--- src/rtl/sb_pkg.sv ---
// Shared types for the post-commit store buffer: entry layout, control FSM
// states and the word-offset width used for overlap checks.
package sb_pkg;
  localparam int SB_OFF_W  = 2;
  localparam int SB_ADDR_W = 32;
  localparam int SB_DATA_W = 32;

  typedef struct packed {
    logic [SB_ADDR_W-1:0] addr;
    logic [SB_DATA_W-1:0] data;
    logic                 is_byte;
  } sb_entry_t;

  typedef enum logic {RUN, FENCE} sb_state_t;
endpackage

--- src/rtl/sb_fwd_match.sv ---
// Store-to-load forwarding: scans valid entries youngest first and lets the
// first entry that decides (hit or stall) set the outcome.
module sb_fwd_match
  import sb_pkg::*;
#(
  parameter int DEPTH = 4,
  localparam int PTR_W = $clog2(DEPTH)
) (
  input  sb_entry_t [DEPTH-1:0] ent_i,
  input  logic [PTR_W-1:0]      head_i,
  input  logic [PTR_W:0]        count_i,
  input  logic                  ld_valid_i,
  input  logic [SB_ADDR_W-1:0]  ld_addr_i,
  input  logic                  ld_byte_i,
  output logic                  hit_o,
  output logic                  stall_o,
  output logic [SB_DATA_W-1:0]  data_o
);
  logic             done;
  logic [PTR_W-1:0] idx;
  sb_entry_t        e;

  always_comb begin
    hit_o   = 1'b0;
    stall_o = 1'b0;
    data_o  = '0;
    idx     = '0;
    e       = '0;
    done    = !ld_valid_i;
    for (int k = 0; k < DEPTH; k++) begin
      // k = 0 is the youngest entry (tail - 1)
      idx = head_i + PTR_W'(count_i) - PTR_W'(k) - PTR_W'(1);
      e   = ent_i[idx];
      if (!done && (k < int'(count_i)) &&
          (e.addr[SB_ADDR_W-1:SB_OFF_W] == ld_addr_i[SB_ADDR_W-1:SB_OFF_W])) begin
        if (!e.is_byte) begin
          hit_o  = 1'b1;
          done   = 1'b1;
          data_o = ld_byte_i ? SB_DATA_W'(e.data[{ld_addr_i[SB_OFF_W-1:0], 3'b000} +: 8])
                             : e.data;
        end else if (!ld_byte_i) begin
          stall_o = 1'b1;
          done    = 1'b1;
        end else if (e.addr[SB_OFF_W-1:0] == ld_addr_i[SB_OFF_W-1:0]) begin
          hit_o  = 1'b1;
          done   = 1'b1;
          data_o = SB_DATA_W'(e.data[7:0]);
        end
        // byte entry, other byte of the same word: fall through to older entries
      end
    end
  end
endmodule

--- src/rtl/store_buffer.sv ---
// Post-commit store buffer: circular FIFO of retired stores draining to the
// data cache, with load forwarding and a fence that waits for empty.
module store_buffer
  import sb_pkg::*;
#(
  parameter int DEPTH  = 4,
  parameter int ADDR_W = SB_ADDR_W,
  parameter int DATA_W = SB_DATA_W
) (
  input  logic              clk,
  input  logic              reset,
  input  logic              st_valid,
  input  logic [ADDR_W-1:0] st_addr,
  input  logic [DATA_W-1:0] st_data,
  input  logic              st_byte,
  input  logic              ld_valid,
  input  logic [ADDR_W-1:0] ld_addr,
  input  logic              ld_byte,
  output logic              fwd_hit,
  output logic [DATA_W-1:0] fwd_data,
  output logic              fwd_stall,
  output logic              sb_full,
  output logic              sb_empty,
  output logic              drain_req,
  output logic [ADDR_W-1:0] drain_addr,
  output logic [DATA_W-1:0] drain_data,
  output logic              drain_byte,
  input  logic              drain_ack,
  input  logic              fence_req,
  output logic              fence_done
);
  localparam int PTR_W = $clog2(DEPTH);
  localparam int CNT_W = PTR_W + 1;

  sb_entry_t [DEPTH-1:0] mem_q;
  logic [PTR_W-1:0]      head_q, head_d, tail_q, tail_d;
  logic [CNT_W-1:0]      count_q, count_d;
  sb_state_t             state_q, state_d;
  logic                  enq, deq;
  logic [SB_DATA_W-1:0]  fwd_data_w;

  assign sb_empty   = (count_q == '0);
  assign drain_req  = !sb_empty;
  assign drain_addr = ADDR_W'(mem_q[head_q].addr);
  assign drain_data = DATA_W'(mem_q[head_q].data);
  assign drain_byte = mem_q[head_q].is_byte;

  assign enq     = st_valid && !sb_full;
  assign deq     = drain_ack && drain_req;
  assign head_d  = deq ? head_q + PTR_W'(1) : head_q;
  assign tail_d  = enq ? tail_q + PTR_W'(1) : tail_q;
  assign count_d = count_q + CNT_W'(enq) - CNT_W'(deq);

  always_comb begin
    state_d    = state_q;
    sb_full    = (count_q == CNT_W'(DEPTH));
    fence_done = 1'b0;
    case (state_q)
      RUN:   if (fence_req) state_d = FENCE;
      FENCE: begin
        sb_full = 1'b1;
        if (count_q == '0) begin
          fence_done = 1'b1;
          state_d    = RUN;
        end
      end
      default: state_d = RUN;
    endcase
  end

  always_ff @(posedge clk or posedge reset) begin
    if (reset) begin
      state_q <= RUN;
      head_q  <= '0;
      tail_q  <= '0;
      count_q <= '0;
      mem_q   <= '0;
    end else begin
      state_q <= state_d;
      head_q  <= head_d;
      tail_q  <= tail_d;
      count_q <= count_d;
      if (enq) mem_q[tail_q] <= '{addr: SB_ADDR_W'(st_addr),
                                  data: SB_DATA_W'(st_data),
                                  is_byte: st_byte};
    end
  end

  sb_fwd_match #(.DEPTH(DEPTH)) u_fwd (
    .ent_i      (mem_q),
    .head_i     (head_q),
    .count_i    (count_q),
    .ld_valid_i (ld_valid),
    .ld_addr_i  (SB_ADDR_W'(ld_addr)),
    .ld_byte_i  (ld_byte),
    .hit_o      (fwd_hit),
    .stall_o    (fwd_stall),
    .data_o     (fwd_data_w)
  );
  assign fwd_data = DATA_W'(fwd_data_w);
endmodule

--- config.mk ---
export PLATFORM = asap7
export DESIGN_NAME = store_buffer
export DESIGN_NICKNAME = d
export VERILOG_FILES = /design/src/rtl/sb_pkg.sv /design/src/rtl/sb_fwd_match.sv /design/src/rtl/store_buffer.sv
export SDC_FILE = /design/constraint.sdc
export NUM_CORES = 1
export LEC_CHECK = 0
export ABC_CLOCK_PERIOD_IN_PS = 1050
export BUFFER_PORTS_ARGS = -buffer_cell BUFx2_ASAP7_75t_R
export CORE_UTILIZATION = 25
export CORNER = TC
export CTS_BUF_LIST = BUFx8_ASAP7_75t_R BUFx16f_ASAP7_75t_R
export DETAILED_ROUTE_END_ITERATION = 10
export PLACE_DENSITY = 0.51
export SLEW_MARGIN = 20
export SYNTH_ARGS = -nofsm -noshare
export SYNTH_HDL_FRONTEND = slang
export SYNTH_SLANG_ARGS = --single-unit
--- constraint.sdc ---
# times in ps, capacitances in fF
create_clock -name clk -period 1050 [get_ports clk]
set_input_delay 105 -clock clk [delete_from_list [all_inputs] [get_ports clk]]
set_output_delay 105 -clock clk [all_outputs]
set_load 2 [all_outputs]
## Yosys cells after proc, flatten, opt, wreduce, memory -nomap -nowiden

Cells that the tools add are included.

- Input bits: 104
- Output and inout port bits: 103
- Logic and storage cells: 149
- Bits in registers: 268

- Multiplexer cells: 79
- Add/subtract/negate cells: 11
- Reduce and logical (&&, ||, !) cells: 18
- Magnitude comparators: 11
- Shift operators: 4
- Bitwise gates (word level): 1
- Eq/ne operators: 9

Operators with widths:

| kind | count |
|---|---|
| $bmux 65 s2 | 5 |
| $mux 32 | 19 |
| $mux 65 | 6 |
| $bwmux 260 | 1 |
| $demux 65 s2 | 1 |
| $shiftx 32x6->8 | 4 |
| $eq 30x30->1 | 4 |
| $mux 1 | 45 |
| $lt 2x3->1 const B | 6 |
| $logic_and 1x1->1 | 11 |
| $eq 2x2->1 | 4 |
| $mux 8 | 1 |
| $sub 2x1->2 const B | 4 |
| $logic_not 1->1 | 6 |
| $lt 1x3->1 const A | 2 |
| $lt 2x3->1 const A | 2 |
| $add 2x1->2 const B | 2 |
| $sub 2x2->2 const B | 2 |
| $add 3x1->3 | 1 |
| $eq 3x3->1 const B | 1 |
| $logic_not 3->1 | 1 |
| $sub 3x1->3 | 1 |
| $add 2x2->2 | 1 |
| $ge 2x1->1 const B | 1 |
| 2 further kinds | 2 |

## Depth between registers and ports, before layout

Gate-level depths: netlist of the first run.

- Depth in word-level cells: 21
- Mapped depth: 16
- Gate-level depth less buffers: 11

## By module

From an unflattened synthesis of the first run, not the netlist that was laid out.

- Cell total of the unflattened synthesis: 3,739
- Area, all modules: 421.449 um^2

Modules (own cells, without submodules):

| module | instances | area each (um^2) | sequential area each (um^2) | cells each |
|---|---|---|---|---|
| sb_fwd_match | 1 | 213.757 | 0.000 | 2,202 |
| store_buffer | 1 | 207.692 | 101.593 | 1,537 |

## Worst setup path after synthesis of the first run

No wires, ideal clock.

- Kind: reg-to-output
- Start: register head_q[1]
- End: output fwd_data[15]
- Arrival: 519.7 ps
- Path slack: 425.3 ps
- Required time: 945.0 ps
- Stages on the path, launching flop included: 15
- Cell sequence: DFFASRHQNx1 -> BUFx6f -> XOR2x2 -> XNOR2x2 -> BUFx3 -> BUFx3 -> OA211x2 -> OR4x1 -> OR4x1 -> OR4x1 -> OR4x1 -> NOR2x1 -> AND3x4 -> BUFx3 -> AO221x2

- Cells in the longest elaborated chain, start to end: 21

Ends and longest elaborated chain:

| item | line | RTL |
|---|---|---|
| from (decl) | store_buffer.sv:36 | `logic [PTR_W-1:0] head_q, head_d, tail_q, tail_d;` |
| from (signal assigned) | store_buffer.sv:74 | `head_q <= '0;` |
| from (signal assigned) | store_buffer.sv:80 | `head_q <= head_d;` |
| $add 2x2->2 (*) | sb_fwd_match.sv:32 | `idx = head_i + PTR_W'(count_i) - PTR_W'(k) - PTR_W'(1);` |
| branches (longest 19 deep; another with $sub 2x1->2) | -- |  |
| $mux 32 (*) | sb_fwd_match.sv:34 | `if (!done && (k < int'(count_i)) &&` |
| to (decl) | store_buffer.sv:20 | `output logic [DATA_W-1:0] fwd_data,` |

Every way passes the cells marked *. The select of a mux whose other input is x is not followed.

## Worst setup path after layout of the first run

- Start: register head_q[1]
- End: output fwd_data[30]

Same word-level chain as after synthesis.

==> qor.csv, run 1 <==
stage,metric,value,unit
clock_network,worst skew pair latency,94,ps
yosys,most numerous cell in the Yosys netlist,NAND2x1,
global_routing,global-route wire length before repair,19.7,mm
clock_network,H-Tree Depth,1,
timing,Final Setup Violations,0,
outcome,outcome,finished clean,
clock_network,setup bufs post-CTS,0,
routing,Starting DRT DRC Count,811,
global_routing,GR peak layer,M2,
clock_network,Hold Buf Count CTS,0,
final_layout,Area Overhead vs Synth,5.39,%
die,Die W,42.8,um
timing,minimum clock period,1002,ps
worst_setup_path,biggest cell delay along the critical path,119,ps
timing,final worst path period share,95.5,%
timing,fmax,998,MHz
placement,IO Port Bufs,206,
routing,total number of vias,35076,
yosys,largest cells by area after synthesis,"DFFASRHQNx1 (24%), NAND2x1 (9.9%), AND2x2 (9.6%), OA21x2 (8.6%), AO21x1 (8.3%)",
run,Max Cap Violations,0,
routing,DRT Wirelength,14.0,mm
clock_network,Num CTS Buffers,17,
timing,Final Hold Vio Count,0,
timing,Rel. slew slack,19.5,%
worst_setup_path,required time worst endpoint,945,ps
final_layout,share of layout cells above drive strength 1,37.1,%
global_routing,pin count of the biggest net entering global routing,138,
final_layout,fin nets,3914,
yosys,Yosys top cell area share,24.5,%
clock_network,CTS tree,done,
clock_network,clock sinks,268,
routing,M2 wire length,5.40,mm
worst_setup_path,crit-path most repeated cell,AND5x1,
worst_setup_path,worst-path cell chain,XNOR2x1 > XNOR2x2 > BUFx3 > AOI211x1 > OR3x1 > OA211x2 > AND5x1 > AND5x1 > AND3x1 > AO32x1 > AO221x2 > BUFx2,
yosys,fraction of registers with async set/reset,100,%
global_routing,vias in the first global route,29458,
clock_network,Max Root-Sink Buffers,3,
worst_setup_path,type of origin of the critical path,flop,
die,CORE AREA,0.00165,sq mm
global_routing,M3 Use GR,17.5,%
timing,unrepaired setup endpoints after global routing,no,
routing,M4 Wirelength,1.44,mm
routing,DRT Pass-1 Iters,5,
yosys,sequential share of the synthesized area,24.5,%
placement,gpl congestion,0.596,
yosys,"Top FF cell, synth",DFFASRHQNx1,
die,# IOs,207,
yosys,yosys warns,1,
global_routing,Overflow after GRT,0,
yosys,synthesized area,415,sq um
worst_setup_path,Worst Setup End Kind,output port,
global_routing,Tot GR Track Use,8.74,%
routing,Via density,8.36,
yosys,Synth area leader,DFFASRHQNx1,
yosys,#FFs+latches synth,268,
worst_setup_path,CP max stage cell,XNOR2x2,
min_path,HP Class,in2async,
worst_setup_path,critical-path maximum fanout,51,
yosys,mean area per synthesized cell,0.115,sq um
die,Core Rows,150,
worst_setup_path,Crit Path Category,reg2out,
yosys,top cells by instance count after synthesis,"NAND2x1 (469), AND2x2 (458), AO21x1 (394)",
timing,Slew Limit Fails,0,
routing,Residual DRC,0,
worst_setup_path,Worst Path Arrival,897,ps
yosys,Mapped Cells,3626,
die,die height,42.8,um
die,Initial Utilization,25.2,%
yosys,distinct cell type count after synthesis,45,
timing,final setup skew,10.3,ps
die,die area,0.00183,sq mm
global_routing,M4 usage,2.69,%
timing,Setup TNS,0,ps
clock_network,Worst-path clk slew,18,ps
global_routing,GR Layer Usage M2,20.6,%
final_layout,ANT cells,0,
timing,worst-margin pin slew,257,ps
routing,Routed WL per cell,3.33,um
routing,Post-DRT Antenna Nets,0,
clock_network,CTS root buf,BUFx8,
clock_network,Post-CTS Resized,0,
routing,WL M3,6.71,mm
placement,DPL Wire Length,10.0,mm
state kept, by name (all words and copies together) (netlist names):
name and count:
state_q 1, head_q 2, count_q 3, tail_q 2, mem_q 260
metal layers:
| layer | part of all wire [%] | vias up |
|---|---|---|
| M5 | 3.0 | 5 |
| M3 | 48 | 2145 |
| M6 | 0.029 | 0 |
| M7 | 0 | - |
| M4 | 10 | 190 |
| M1 | - | 12638 |
| M2 | 39 | 20098 |
cell families after synthesis:
family,Yosys count,synth area share [%]
buf+inv,536,8.37
compound gates,1168,30.2
fa+ha+maj,1,0.0491
flops,268,24.5
simple gates,1570,33.7
xor+xnor,82,3.18
other cells,1,0.0105
worst max-delay path, delay by kind of cell, from the launching register on:
family,cells,cell delay (ps)
AO/OA/AOI/OAI,4,128
XOR/XNOR,2,198
buffers and inverters,2,91
flip-flops,1,108
AND/OR/NAND/NOR,4,244
path summary, 6_finish.rpt:
| kind | cells past startpoint | startpoint | end | slack, ps |
|---|---|---|---|---|
| max | 12 | head_q[1] | fwd_data[30] | 48 |
| max reg2reg | 6 | count_q[0] | mem_q[245] | 471 |
| min in group clk | 3 | fence_req | state_q | 32 |
| min | 2 | reset | mem_q[176] | 30 |
| min reg2reg | 2 | mem_q[1] | mem_q[1] | 70 |
| max in group asynchronous | 4 | reset | mem_q[78] | 762 |
area by class of cell:
| cell class | instances | area [sq um] |
|---|---|---|
| Fill cell | 7710 | 1210 |
| Multi-Input combinational cell | 2821 | 279 |
| Sequential cell | 268 | 102 |
| Timing Repair Buffer | 251 | 20.5 |
| Tie cell | 268 | 11.7 |
| Tap cell | 376 | 11.0 |
| Inverter | 182 | 8.06 |
| Clock buffer | 18 | 5.19 |
| Clock inverter | 10 | 0.729 |
cell usage in the layout (no fill, tap or decap), types with 36 or more instances in the layout:
cell / count
AO32x1: 64
OA21x2: 351
XNOR2x2: 56
BUFx2: 206
AOI211x1: 48
NOR2x1: 141
OA211x2: 162
AND3x1: 135
TIEHIx1: 268
AND2x2: 458
OAI21x1: 36
AO21x1: 394
NAND2x1: 469
OR2x2: 38
DFFASRHQNx1: 268
INVx1: 179
OR3x1: 249
per-stage QoR:
stage	worst slack (ps)	hold WS (ps)	cell area, sq um	cells	utilization [%]
finish	47.7	29.6	438	4194	26.5
global route	22.9	23.8	438	4194	26.5
CTS	54.6	24.3	437	4193	26.5
detailed placement	157	70.6	431	4165	26.2
global placement	174	70.6	431	4165	26.2
floorplan	205	61.9	427	3893	-
Power of run 1 is left out: the tool's default activity adds up to more than one toggle a clock period on the data nets, which glitch-free logic cannot reach.
==> run 2, diff against run 1 <==
Settings changed: PLACE_DENSITY 0.51 to 0.54.
==> qor.csv, run 2 (synthesis gave the netlist of run 1 again) <==
stage,metric,value,unit
routing,DRT Wirelength,14.2,mm
placement,Post-DP Area,432,sq um
final_layout,share of layout cells above drive strength 1,37.3,%
final_layout,Largest Register,mem_q,
worst_setup_path,worst-path cell chain,XNOR2x2 > BUFx10 > AND2x2 > OA21x2 > OR3x1 > AND4x1 > OR3x1 > AND5x1 > AOI21x1 > OA211x2 > AND2x2 > OA31x2 > BUFx2,
routing,total number of vias,35795,
timing,minimum clock period,1006,ps
global_routing,vias in the first global route,29078,
routing,Residual DRC,0,
global_routing,Overflow after GRT,0,
die,Core Rows,150,
worst_setup_path,RR Endpoint,mem_q[220],
clock_network,Worst-path clk slew,17,ps
worst_setup_path,worst-case reg-to-reg path depth,7,
worst_setup_path,crit path launch,head_q[0],
min_path,Min-Delay Path Depth,3,
min_path,hold path endpoint,state_q,
global_routing,pin count of the biggest net entering global routing,139,
timing,final worst path period share,95.8,%
final_layout,"commonest cells after routing, fill and taps aside","NAND2x1 (469), AND2x2 (458), AO21x1 (394), OA21x2 (351)",
final_layout,"most common cell after layout, fill and taps aside",NAND2x1,
die,CORE AREA,0.00165,sq mm
clock_network,Hold Buf Count CTS,0,
final_layout,fin nets,3925,
worst_setup_path,critical-path maximum fanout,70,
clock_network,setup bufs post-CTS,0,
outcome,outcome,finished clean,
timing,final setup skew,8.95,ps
worst_setup_path,reg-to-reg setup timing slack,491,ps
clock_network,CTS tree,done,
final_layout,fillers,7642,
clock_network,worst skew pair latency,94,ps
timing,WHS,31.7,ps
clock_network,clock sinks,268,
worst_setup_path,RR Startpoint,count_q[0],
placement,gpl congestion,0.630,
die,Die W,42.8,um
timing,fmax,994,MHz
clock_network,Post-CTS Resized,0,
global_routing,Tot GR Track Use,8.84,%
final_layout,max FFs per register,260,
routing,Via density,8.51,
placement,DP Worst Slack,176,ps
worst_setup_path,required time worst endpoint,945,ps
routing,Starting DRT DRC Count,827,
routing,Routed WL per cell,3.38,um
timing,unrepaired setup endpoints after global routing,no,
routing,Post-DRT Antenna Nets,0,
die,die height,42.8,um
clock_network,CTS root buf,BUFx8,
worst_setup_path,CP max stage cell,DFFASRHQNx1,
clock_network,Num CTS Buffers,18,
final_layout,ANT cells,0,
final_layout,post-route design area,443,sq um
timing,Final Hold Vio Count,0,
clock_network,Max Root-Sink Buffers,3,
global_routing,global-route wire length before repair,19.8,mm
die,Initial Utilization,25.2,%
final_layout,Area Overhead vs Synth,6.63,%
timing,Final Setup Violations,0,
worst_setup_path,biggest cell delay along the critical path,127,ps
min_path,Worst Hold Launch,fence_req,
worst_setup_path,Crit Path Category,reg2out,
clock_network,H-Tree Depth,1,
worst_setup_path,Worst Setup End Kind,output port,
final_layout,biggest regs,"mem_q x260, count_q x3",
die,die area,0.00183,sq mm
placement,DPL Wire Length,10.2,mm
timing,Slew Limit Fails,0,
timing,Setup TNS,0,ps
placement,IO Port Bufs,206,
timing,Rel. slew slack,9.64,%
routing,DRT Pass-1 Iters,4,
timing,worst-margin pin slew,289,ps
run,Max Cap Violations,0,
worst_setup_path,Worst Path Arrival,901,ps
min_path,HP Class,in2reg,
timing,post-route setup slack,44.2,ps
worst_setup_path,type of origin of the critical path,flop,
die,# IOs,207,
==> run 2: cell types whose count changed in the layout (fill, tap and decap cells not counted), moves of 2 or more <==
cell / before / now
BUFx12f: 0 / 2
BUFx16f: 14 / 18
BUFx24: 1 / 7
BUFx3: 28 / 26
BUFx6f: 11 / 13
INVx1: 179 / 181
==> run 2: how the worst max path moves through the flow <==
| stage | endpoint | slack (ps) | depth (start not counted) |
|---|---|---|---|
| 3_5_place_dp | fwd_data[30] | 176 | 12 |
| 2_1_floorplan | count_q[0] | 205 | 1 |
| 5_1_grt | fwd_stall | 17 | 13 |
| 4_1_cts | fwd_data[30] | 64 | 12 |
| 6_report | fwd_stall | 44 | 13 |
| 3_3_place_gp | fwd_data[30] | 187 | 12 |
==> run 2: metrics by stage <==
| step | std cells | utilization, % |
|---|---|---|
| floorplan | 3893 | - |
| global placement | 4165 | 26.2 |
| detailed placement | 4167 | 26.2 |
| CTS | 4198 | 26.6 |
| global route | 4207 | 26.9 |
| finish | 4207 | 26.9 |
==> run 2: critical path: cells and delay by family (launching register included) <==
family	cells	cell delay, ps
AND/OR/NAND/NOR	6	223
flip-flops	1	127
AO/OA/AOI/OAI	4	189
XOR/XNOR	1	102
buffers and inverters	2	84
==> run 2: cell type report <==
type / count / area, sq um / share of cell area, %
Clock buffer: 21 / 6.01 / 1.36
Sequential cell: 268 / 102 / 22.9
Inverter: 182 / 8.06 / 1.82
Timing Repair Buffer: 261 / 24.4 / 5.52
Clock inverter: 10 / 1.17 / 0.263
Tap cell: 376 / 11.0 / 2.48
Tie cell: 268 / 11.7 / 2.65
Multi-Input combinational cell: 2821 / 279 / 63.0
==> run 2: routing by layer <==
layer / GRT usage [%] / routed length, um / up-vias
M6: 0.191 / 41 / 2
M3: 16.8 / 6480 / 2476
M2: 21.1 / 5510 / 20390
M4: 3.26 / 1660 / 245
M5: 2.03 / 544 / 20
M1: - / - / 12662
M7: 0.00901 / 1 / -
Power of run 2 is left out for the same reason.
